===== src/rtl/reg_dump_reader_pkg.sv =====
// Shared widths and dump-FSM encodings for the register-file debug reader.
// The state values stay fixed so the debug path can decode them.
package reg_dump_reader_pkg;

  localparam int DATA_LEN     = 32;
  localparam int REG_ADDR_LEN = 5;
  localparam int REG_NUM      = 1 << REG_ADDR_LEN;

  typedef enum logic [1:0] {
    DUMP_IDLE  = 2'd0,
    DUMP_FETCH = 2'd1,
    DUMP_SEND  = 2'd2
  } dump_state_e;

endpackage


===== src/rtl/reg_dump_reader.sv =====
// Walks a wrapping register range through the shared read port and streams
// each word out as an (address, data) beat on a valid/ready handshake.
module reg_dump_reader
  import reg_dump_reader_pkg::*;
#(
  parameter int DATA_W = DATA_LEN,
  parameter int ADDR_W = REG_ADDR_LEN
) (
  input  logic              clk,
  input  logic              rst,
  input  logic              start,
  input  logic [ADDR_W-1:0] first_addr,
  input  logic [ADDR_W-1:0] last_addr,
  input  logic              abort,
  output logic [ADDR_W-1:0] rf_addr,
  input  logic [DATA_W-1:0] rf_data,
  output logic              out_valid,
  input  logic              out_ready,
  output logic [ADDR_W-1:0] out_addr,
  output logic [DATA_W-1:0] out_data,
  output logic              out_last,
  output logic              busy,
  output logic              done
);

  dump_state_e       state_q, state_d;
  logic [ADDR_W-1:0] cur_q, end_q;
  logic              load, capture, advance, finish, handshake;

  always_ff @(posedge clk or posedge rst) begin
    if (rst) state_q <= DUMP_IDLE;
    else     state_q <= state_d;
  end

  assign handshake = (state_q == DUMP_SEND) && out_valid && out_ready;

  // abort overrides everything, including a final handshake in the same cycle
  always_comb begin
    state_d = state_q;
    load    = 1'b0;
    capture = 1'b0;
    advance = 1'b0;
    finish  = 1'b0;
    if (abort) begin
      state_d = DUMP_IDLE;
    end else begin
      case (state_q)
        DUMP_IDLE: begin
          if (start) begin
            load    = 1'b1;
            state_d = DUMP_FETCH;
          end
        end
        DUMP_FETCH: begin
          capture = 1'b1;
          state_d = DUMP_SEND;
        end
        DUMP_SEND: begin
          if (handshake) begin
            if (out_last) begin
              finish  = 1'b1;
              state_d = DUMP_IDLE;
            end else begin
              advance = 1'b1;
              state_d = DUMP_FETCH;
            end
          end
        end
        default: state_d = DUMP_IDLE;
      endcase
    end
  end

  // Range registers and the registered output beat
  always_ff @(posedge clk or posedge rst) begin
    if (rst) begin
      cur_q     <= '0;
      end_q     <= '0;
      out_valid <= 1'b0;
      out_addr  <= '0;
      out_data  <= '0;
      out_last  <= 1'b0;
      done      <= 1'b0;
    end else begin
      done <= finish;
      if (load) begin
        cur_q <= first_addr;
        end_q <= last_addr;
      end else if (advance) begin
        cur_q <= cur_q + ADDR_W'(1);
      end
      if (capture) begin
        out_addr <= cur_q;
        out_data <= rf_data;
        out_last <= (cur_q == end_q);
      end
      if (abort)          out_valid <= 1'b0;
      else if (capture)   out_valid <= 1'b1;
      else if (handshake) out_valid <= 1'b0;
    end
  end

  assign rf_addr = cur_q;
  assign busy    = (state_q != DUMP_IDLE);

endmodule


===== config.mk =====
export PLATFORM = ihp-sg13g2
export DESIGN_NAME = reg_dump_reader
export DESIGN_NICKNAME = d
export VERILOG_FILES = /design/src/rtl/reg_dump_reader_pkg.sv /design/src/rtl/reg_dump_reader.sv
export SDC_FILE = /design/constraint.sdc
export NUM_CORES = 1
export LEC_CHECK = 0
export ABC_CLOCK_PERIOD_IN_PS = 4280
export CORE_UTILIZATION = 61
export CTS_CLUSTER_SIZE = 6
export DETAILED_ROUTE_END_ITERATION = 16
export DONT_BUFFER_PORTS = 1
export GPL_TIMING_DRIVEN = 0
export PLACE_DENSITY = 0.88
export SETUP_SLACK_MARGIN = 0.5
export SLEW_MARGIN = 40
export SYNTH_ARGS = -nofsm -noshare
export SYNTH_HDL_FRONTEND = slang
export SYNTH_SLANG_ARGS = --single-unit

===== constraint.sdc =====
create_clock -name clk -period 4.28 [get_ports clk]
set_clock_uncertainty 0.05 [all_clocks]
set_input_delay 0.856 -clock clk [delete_from_list [all_inputs] [get_ports clk]]
set_output_delay 0.856 -clock clk [all_outputs]
set_load 0.1 [all_outputs]

==> reports/summary.md, run 1 <==
### Timing
- worst slew slack as a fraction of its limit: 78.79%
- final worst path period need: 1.671 ns
- fin worst setup slack: 2.609 ns
- max-slew violation count: 0
- pins over their fanout limit: 0
- Final period util: 39.04%
- max frequency: 0.5985 GHz
- setup violation total in the final timing report: 0
- final hold vios: 0
- worst hold-check slack: 0.2839 ns
- setup repair after global routing missed its margin: no
- transition time of the tightest slew-check pin: 0.5318 ns
- final total negative setup slack: 0 ns

### Clocking
- post-CTS setup repair buffer count: 0
- H-tree depth: 3
- Worst-path clk slew: 0.05 ns
- TritonCTS clock tree: built
- clock sink count: 52
- total clock buffers created by CTS: 9
- buffer type at the clock tree root: buf_4
- Max Root-Sink Buffers: 2
- source-to-sink clock delay at the later pin of the worst-skew pair: 0.23 ns
- CTS resizes: 0
- number of hold buffers added after CTS: 0

### Pwr
- power density relative to cell area: 378.1 nW/um2
- overall power of the completed layout: 1.596 mW
- maximum vdd drop: 2.934 mV
- leakage power: 144.4 nW

### Worst setup path
- arrival time at the worst endpoint: 0.76 ns
- maximum fanout count along the critical path: 7
- CP Class: reg -> out
- startpoint kind of the worst setup timing path: flip-flop
- endpoint class of the critical path: output pin
- critical path required time: 3.37 ns

### Cells and area
- share of post-route cells with drive strength above 1: 12.43%
- Finished Cell Area: 4220 um2
- antenna diode count: 0
- non-filler instance count after layout: 185
- post-layout util: 69.64%
- Layout Nets: 230
- Layout Area Growth over Synthesis: 6.404%

### Detailed routing
- total Metal3 wirelength after detailed routing: 3.209 mm
- Iter 0 DRT Violations: 90
- antenna-violating nets left: 0
- Pre-antenna DRT Iters: 4
- routed wire length: 7.436 mm
- routed wirelength normalized by instance count: 40.19 um
- WL Metal4: 69 um
- wl on Metal2: 4.157 mm
- Vias: 1296
- DRC violations left: 0
- Avg Vias per Cell: 7.005

### Floorplan
- area of the die: 13370 um2
- cell row count: 20
- number of well-tap cells placed: 0
- Placeable Area: 6060 um2
- die extent in x: 115.6 um
- die height: 115.6 um
- effective utilization at floorplan: 65.45%
- number of ports placed on the die boundary: 93

### Global route
- global-route wire length before repair: 11.02 mm
- combined global-route utilization of all metal layers: 7.725%
- pin count of the biggest net entering global routing: 9
- number of global-route vias before repair: 1388
- antenna violations before repair: 0
- grt total ovfl: 0

### Synth
- number of standard cells after synthesis: 158
- most frequently used cell type in the post-synthesis netlist: dfrbpq_1
- Top FF cell, synth: dfrbpq_1
- Post-Syn Nets: 205
- FF+latch count, synth: 52
- combined area of all synthesized cells: 3966 um2
- fraction of the yosys area taken by sequential cells: 64.23%
- synth top area cells: dfrbpq_1, mux2_1, a21oi_1
- Post-Syn Area per Cell: 25.10 um2
- number of distinct standard cells referenced by the synthesized netlist: 28
- most used standard cells in the synthesized netlist: dfrbpq_1, mux2_1, a21oi_1
- post-synth top area cell: dfrbpq_1
- total number of yosys warnings: 1
- area share of the largest cell type after synthesis: 64.23%

### Placed design
- DP Worst Slack: 2.465 ns
- global placement routability congestion: 0.5754
- IO buf count: 0
- cell area after placement: 4068 um2
- HPWL after detailed placement: 6.125 mm
- Cells after DPL: 172

### Run status
- outcome: finished clean

### Hold path
- HP Class: reg -> reg

### Run
- maxcap violations: 0

[path summary, 6_finish.rpt]
kind,from,to,slack (ns),cells past startpoint
min,end_q[1],end_q[1],0.28,1
min reg2reg,end_q[1],end_q[1],0.28,1
max,rf_addr[3],rf_addr[3],2.61,0
max reg2reg,rf_addr[0],rf_addr[2],2.77,4
min in group asynchronous,rst,out_data[17],0.86,2
max in group asynchronous,rst,out_data[14],2.77,4
[area by class of cell]
class / instances / area [um2]
Clock buffer: 9 / 130.6
Clock inverter: 4 / 21.77
Multi-Input combinational cell: 96 / 1325
Timing Repair Buffer: 14 / 101.6
Buffer: 5 / 67.13
Inverter: 5 / 27.22
Fill cell: 250 / 1840
Sequential cell: 52 / 2547
[logic make-up (layout without fill, tap and decap cells)]
logic type,Yosys count,count (layout),share of synthesized area (%)
flip-flops,52,52,64.23
XOR/XNOR,7,7,2.562
AND/OR/NAND/NOR,36,36,9.241
AO/OA/AOI/OAI,13,13,3.294
multiplexers,40,40,18.30
buffers and inverters,10,37,2.379
[where the power goes]
| group | internal, mW | switching [mW] | total [mW] |
|---|---|---|---|
| Clock | 0.0803 | 0.0973 | 0.178 |
| Combinational | 0.0787 | 0.0519 | 0.131 |
| Sequential | 0.818 | 0.469 | 1.29 |
[flip-flops by register name, summed over array words and instances (netlist names)]
register   flops
state_q        2
out_valid      1
out_addr       5
rf_addr        5
out_last       1
out_data      32
end_q          5
done           1
[per-layer routing]
metal / global-route usage [%] / up-vias / share of wire (%)
Metal3: 11.59 / 15 / 43
Metal4: 0 / 0 / 0.93
Metal1: - / 654 / -
Metal2: 20.48 / 627 / 56
Metal5: 0 / - / 0
[cell usage in the layout (no fill, tap or decap), drive strengths merged]
master and count:
a21oi 7, or2 1, nand3 3, and2 1, xnor2 4, nor2b 2, nor2 4, nand2b 5
dfrbpq 52, a21o 2, nand3b 2, buf 28, o21ai 3, nand4 3, nor3 1, xor2 3
inv 9, mux2 40, nand2 9, a221oi 1, nor4 4, or4 1
(Power assumes the default switching activity.)
==> run 2, diff against run 1 <==
--- a/config.mk
+++ b/config.mk
@@ -5,13 +5,13 @@
 export SDC_FILE = /design/constraint.sdc
 export NUM_CORES = 1
 export LEC_CHECK = 0
-export ABC_CLOCK_PERIOD_IN_PS = 4280
-export CORE_UTILIZATION = 61
+export ABC_CLOCK_PERIOD_IN_PS = 1600
+export CORE_UTILIZATION = 60
 export CTS_CLUSTER_SIZE = 6
 export DETAILED_ROUTE_END_ITERATION = 16
 export DONT_BUFFER_PORTS = 1
 export GPL_TIMING_DRIVEN = 0
-export PLACE_DENSITY = 0.88
+export PLACE_DENSITY = 0.86
 export SETUP_SLACK_MARGIN = 0.5
 export SLEW_MARGIN = 40
 export SYNTH_ARGS = -nofsm -noshare
==> constraint.sdc (replaced) <==
create_clock -name clk -period 1.6 [get_ports clk]
set_clock_uncertainty 0.05 [all_clocks]
set_input_delay 0.32 -clock clk [delete_from_list [all_inputs] [get_ports clk]]
set_output_delay 0.32 -clock clk [all_outputs]
set_load 0.1 [all_outputs]
==> reports/summary.md, run 2 (same netlist as run 1, synthesis figures left out) <==
### Cells and area
- Layout Nets: 248, +7.8%
- Layout Area Growth over Synthesis: 14.78%
- most common cell after layout, fill and taps aside: dfrbpq_2
- commonest cells after routing, fill and taps aside: dfrbpq_2, mux2_1, buf_1
- area occupied by multi-input gates: 1346 um2, +1.6%
- FF+latch area: 2629 um2, +3.2%
- antenna diode count: 0, unchanged
- share of post-route cells with drive strength above 1: 39.02%, +27 points
- max FFs per register: 32, unchanged
- largest register by flop count: out_data
- count of fill cells added during filler insertion: 257, +2.8%

### Worst setup path
- endpoint class of the critical path: flip-flop
- slowest stage delay, CP: 0.36 ns
- total buffers and inverters traversed by the critical path: 1
- critical-path cell with the highest stage delay: dfrbpq_2
- arrival time at the worst endpoint: 1.27 ns, +0.51 ns
- maximum fanout count along the critical path: 4, -3
- cell-by-cell listing of the critical path: nand2_2 -> buf_2 -> or4_2 -> xor2_1 -> a21oi_1
- critical path required time: 1.66 ns, -1.71 ns
- CP Class: reg -> reg
- startpoint kind of the worst setup timing path: flip-flop
- Top Family by Delay on Critical Path: simple AND/OR/NAND/NOR gates

### Timing
- setup violation total in the final timing report: 0, unchanged
- pins over their fanout limit: 0, unchanged
- max frequency: 0.8262 GHz
- setup repair after global routing missed its margin: yes
- final worst path period need: 1.210 ns
- Final period util: 75.64%
- final total negative setup slack: 0 ns, unchanged
- transition time of the tightest slew-check pin: 0.4460 ns, -0.08574 ns
- max-slew violation count: 0, unchanged
- worst slew slack as a fraction of its limit: 82.21%, +3.4 points
- fin worst setup slack: 0.3897 ns, -2.219 ns
- final hold vios: 0, unchanged

### Floorplan
- cell row count: 21, +5.0%
- area of the die: 13530 um2, +1.2%
- number of well-tap cells placed: 0, unchanged
- die height: 116.3 um, +0.58%
- die extent in x: 116.3 um, +0.58%
- number of ports placed on the die boundary: 93, unchanged
- effective utilization at floorplan: 61.96%, -3.5 points
- Placeable Area: 6401 um2, +5.6%

### Detailed routing
- Pre-antenna DRT Iters: 4, unchanged
- routed wire length: 7.363 mm, -0.98%
- Vias: 1336, +3.1%
- Iter 0 DRT Violations: 50, -44%
- routed wirelength normalized by instance count: 35.92 um, -11%
- Avg Vias per Cell: 6.517, -7.0%
- total Metal3 wirelength after detailed routing: 3.077 mm, -4.1%
- wl on Metal2: 4.218 mm, +1.5%
- DRC violations left: 0, unchanged
- WL Metal4: 68 um, -1.4%
- antenna-violating nets left: 0, unchanged

### Clocking
- total clock buffers created by CTS: 9, unchanged
- buffer type at the clock tree root: buf_4
- H-tree depth: 3, unchanged
- clock sink count: 52, unchanged
- Max Root-Sink Buffers: 2, unchanged
- Worst-path clk slew: 0.05 ns, about the same
- TritonCTS clock tree: built
- source-to-sink clock delay at the later pin of the worst-skew pair: 0.23 ns, about the same

### Placed design
- DP Worst Slack: 0.3381 ns, -2.127 ns
- global placement routability congestion: 0.5719, -0.61%
- HPWL after detailed placement: 5.844 mm, -4.6%
- IO buf count: 0, unchanged

### Global route
- antenna violations before repair: 0, unchanged
- grt total ovfl: 0, unchanged
- global-route wire length before repair: 10.84 mm, -1.6%
- number of global-route vias before repair: 1396, +0.58%
- combined global-route utilization of all metal layers: 7.517%, -0.21 points
- pin count of the biggest net entering global routing: 9, unchanged

### Run status
- outcome: finished clean

### Pwr
- leakage power: 151.0 nW, +4.6%
- maximum vdd drop: 9.708 mV, +230%
- power density relative to cell area: 962.3 nW/um2, +150%

### Run
- maxcap violations: 0, unchanged

### Hold path
- HP Class: in -> reg

run 2: layout make-up:
cell class                 count  share of cell area (%)
sequential                    52                   57.75
multi-input combinational     96                   29.57
timing repair buffer          32                   6.696
clock buffer                  11                   3.189
buffer                         5                   1.674
inverter                       5                  0.6377
clock inverter                 4                  0.4783
run 2: per-layer routing:
metal | part of all wire, % | global-route usage (%)
Metal4 | 0.92 | 0
Metal2 | 57 | 20.93
Metal5 | 0 | 0
Metal3 | 42 | 10.53
run 2: worst register-to-register path, stage by stage, from the launching register on:
cell	delay, ns
dfrbpq_2	0.36
nand2_2	0.14
buf_2	0.11
or4_2	0.24
xor2_1	0.11
a21oi_1	0.09
run 2: repair_timing:
| action | 4_1_cts | 5_1_grt |
|---|---|---|
| hold buffers | 0 | 0 |
| gates cloned | 0 | 0 |
| endpoints found under the setup margin | 47 | 77 |
| gates resized for setup | 10 | 44 |
| setup buffers | 12 | 6 |
| endpoints found under the hold margin | 0 | 0 |
| pin swaps | 9 | 10 |
run 2: worst paths after layout:
| path | from | to | slack, ns | cells past startpoint |
|---|---|---|---|---|
| hold reg to reg | end_q[1] | end_q[1] | 0.28 | 1 |
| min in group asynchronous | rst | out_last | 0.39 | 3 |
| setup / recovery | out_valid | rf_addr[0] | 0.39 | 5 |
| hold / removal | abort | state_q[1] | 0.08 | 1 |
| max in group asynchronous | rst | out_data[14] | 0.70 | 4 |
| setup reg to reg | out_valid | rf_addr[0] | 0.39 | 5 |
run 2: stage by stage:
step / instances / power, mW / instance area (um2) / utilization, % / hold slack (ns)
after floorplan: 158 / 3.681 / 3979 / - / 0.2572
after global placement: 158 / 3.784 / 3979 / 62.16 / 0.2668
after detailed placement: 172 / 3.822 / 4081 / 63.75 / 0.2717
after CTS: 199 / 4.338 / 4364 / 68.17 / 0.07736
after global routing: 205 / 4.509 / 4552 / 71.12 / 0.06097
final: 205 / 4.381 / 4552 / 71.12 / 0.08273
run 2: report_power, final:
part           total [mW]  internal, mW  switching, mW
combinational       0.362         0.221          0.140
sequential           3.52          2.26           1.25
clock               0.503         0.229          0.274
==> run 3, diff against run 2 <==
--- a/config.mk
+++ b/config.mk
@@ -5,7 +5,7 @@
 export SDC_FILE = /design/constraint.sdc
 export NUM_CORES = 1
 export LEC_CHECK = 0
-export ABC_CLOCK_PERIOD_IN_PS = 1600
+export ABC_CLOCK_PERIOD_IN_PS = 1270
 export CORE_UTILIZATION = 60
 export CTS_CLUSTER_SIZE = 6
 export DETAILED_ROUTE_END_ITERATION = 16
==> constraint.sdc (replaced) <==
create_clock -name clk -period 1.27 [get_ports clk]
set_clock_uncertainty 0.05 [all_clocks]
set_input_delay 0.254 -clock clk [delete_from_list [all_inputs] [get_ports clk]]
set_output_delay 0.254 -clock clk [all_outputs]
set_load 0.1 [all_outputs]
==> reports/summary.md, run 3 (same netlist as run 1, synthesis figures left out) <==
### Pwr
- maximum vdd drop: 10.57 mV, +8.9%
- leakage power: 142.0 nW, -6.0%
- power density relative to cell area: 1169 nW/um2, +22%
- overall power of the completed layout: 5.601 mW, +28%

### Hold path
- HP Class: in -> reg
- endpoint of the worst hold path: state_q[1]
- instance count along the most critical hold path: 1, unchanged
- worst hold start: abort

### Floorplan
- die extent in x: 116.3 um, unchanged
- number of well-tap cells placed: 0, unchanged
- area of the die: 13530 um2, unchanged
- number of ports placed on the die boundary: 93, unchanged
- effective utilization at floorplan: 61.96%, unchanged
- die height: 116.3 um, unchanged
- cell row count: 21, unchanged
- Placeable Area: 6401 um2, unchanged

### Worst setup path
- Top Family by Delay on Critical Path: flip-flops
- slowest stage delay, CP: 0.36 ns, about the same
- setup slack of the worst register-to-register path: 0.05 ns, -0.34 ns
- critical path required time: 1.34 ns, -0.32 ns
- endpoint class of the critical path: flip-flop
- Reg2Reg Depth: 5, unchanged
- startpoint of the worst-slack reg-to-reg timing path: rf_addr[1]
- cell-by-cell listing of the critical path: nand2b_1 -> nor4_2 -> buf_2 -> mux2_1 -> a21o_1
- total buffers and inverters traversed by the critical path: 1, unchanged
- CP Class: reg -> reg
- maximum fanout count along the critical path: 5, +1
- r2r endpoint: rf_addr[2]
- startpoint kind of the worst setup timing path: flip-flop
- arrival time at the worst endpoint: 1.29 ns, +0.02 ns
- critical-path cell with the highest stage delay: dfrbpq_2

### Detailed routing
- Pre-antenna DRT Iters: 4, unchanged
- routed wire length: 8.239 mm, +12%
- antenna-violating nets left: 0, unchanged
- Avg Vias per Cell: 6.856, +5.2%
- wl on Metal2: 4.650 mm, +10%
- total Metal3 wirelength after detailed routing: 3.270 mm, +6.3%
- Vias: 1433, +7.3%
- DRC violations left: 0, unchanged
- WL Metal4: 302 um, +340%
- routed wirelength normalized by instance count: 39.42 um, +9.8%
- Iter 0 DRT Violations: 96, +92%

### Cells and area
- most common cell after layout, fill and taps aside: dfrbpq_2
- count of fill cells added during filler insertion: 240, -6.6%
- max FFs per register: 32, unchanged
- Layout Area Growth over Synthesis: 20.77%
- largest register by flop count: out_data
- Layout Nets: 251, +1.2%
- commonest cells after routing, fill and taps aside: dfrbpq_2, mux2_1, buf_1
- antenna diode count: 0, unchanged
- post-layout util: 74.83%, +3.7 points
- share of post-route cells with drive strength above 1: 44.98%, +6.0 points

### Timing
- setup repair after global routing missed its margin: yes
- worst hold-check slack: 0.02733 ns, -0.05539 ns
- Final period util: 96.01%, +20 points
- pins over their fanout limit: 0, unchanged
- setup violation total in the final timing report: 0, unchanged
- max-slew violation count: 0, unchanged
- final worst path period need: 1.219 ns, +0.009089 ns
- worst slew slack as a fraction of its limit: 82.41%, +0.20 points
- final hold vios: 0, unchanged
- max frequency: 0.8201 GHz, -0.75%
- transition time of the tightest slew-check pin: 0.4410 ns, -0.004987 ns

### Placed design
- IO buf count: 0, unchanged
- global placement routability congestion: 0.5540, -3.1%
- HPWL after detailed placement: 5.919 mm, +1.3%

### Clocking
- Max Root-Sink Buffers: 2, unchanged
- Worst-path clk slew: 0.05 ns, about the same
- clock sink count: 52, unchanged
- source-to-sink clock delay at the later pin of the worst-skew pair: 0.23 ns, about the same
- total clock buffers created by CTS: 9, unchanged
- TritonCTS clock tree: built
- H-tree depth: 3, unchanged
- buffer type at the clock tree root: buf_4

### Global route
- grt total ovfl: 0, unchanged
- number of global-route vias before repair: 1477, +5.8%
- global-route wire length before repair: 11.86 mm, +9.4%
- combined global-route utilization of all metal layers: 8.206%, +0.69 points
- antenna violations before repair: 0, unchanged
- pin count of the biggest net entering global routing: 9, unchanged

### Run
- maxcap violations: 0, unchanged

### Run status
- outcome: finished clean

[run 3: cell count changes in the layout (fill, tap and decap cells not counted), moves of 3 or more]
cell	previous run	this run
buf_2	7	10
buf_1	25	20
nand2_1	6	3
buf_8	2	5
nand2_2	3	6
buf_16	1	4
[run 3: repair_timing]
item,CTS,global route
gates resized for setup,58,9
hold buffers,0,1
setup endpoints to repair,129,98
endpoints found under the hold margin,0,1
pin swaps,8,7
setup buffers,14,6
cloned,0,0
[run 3: layout make-up]
cell class / count / area (um2) / area share, %
plain buffers: 5 / 152.4 / 3.182
clock buffers: 12 / 152.4 / 3.182
flip-flops and latches: 52 / 2629 / 54.89
repair buffers: 35 / 420.9 / 8.788
inverters: 5 / 32.66 / 0.6818
clock inverters: 4 / 21.77 / 0.4545
multi-input cells: 96 / 1381 / 28.83
[run 3: how the worst max path moves through the flow]
stage | from | to | slack, ns | depth (start not counted)
detailed placement | abort | out_data[15] | 0.006 | 5
finish | rf_addr[1] | rf_addr[2] | 0.05 | 5
global placement | out_valid | rf_addr[2] | 0.05 | 4
CTS | rf_addr[0] | rf_addr[2] | 0.08 | 5
global route | out_valid | rf_addr[0] | -0.0001 | 5
floorplan | out_valid | rf_addr[2] | 0.14 | 4
[run 3: report_power, final]
| group | internal [mW] | switching, mW | total (mW) |
|---|---|---|---|
| clock network | 0.297 | 0.356 | 0.654 |
| registers | 2.85 | 1.59 | 4.43 |
| logic | 0.309 | 0.203 | 0.512 |
| total | 3.46 | 2.15 | 5.60 |
[run 3: through the flow]
stage               setup slack (ns)  setup TNS, ns  instance area, um2  instances
floorplan                     0.1365              0                4041        158
global placement             0.05270              0                4041        158
detailed placement          0.006073              0                4142        172
CTS                          0.07738              0                4685        202
global route              -0.0001396     -0.0001396                4790        209
finish                       0.05061              0                4790        209
[run 3: per-layer routing]
metal | vias up | global-route usage, % | part of all wire (%)
Metal1 | 697 | - | -
Metal2 | 690 | 23.24 | 56
Metal3 | 44 | 11.05 | 40
Metal4 | 2 | 0.2096 | 3.7
Metal5 | - | 0 | 0.19
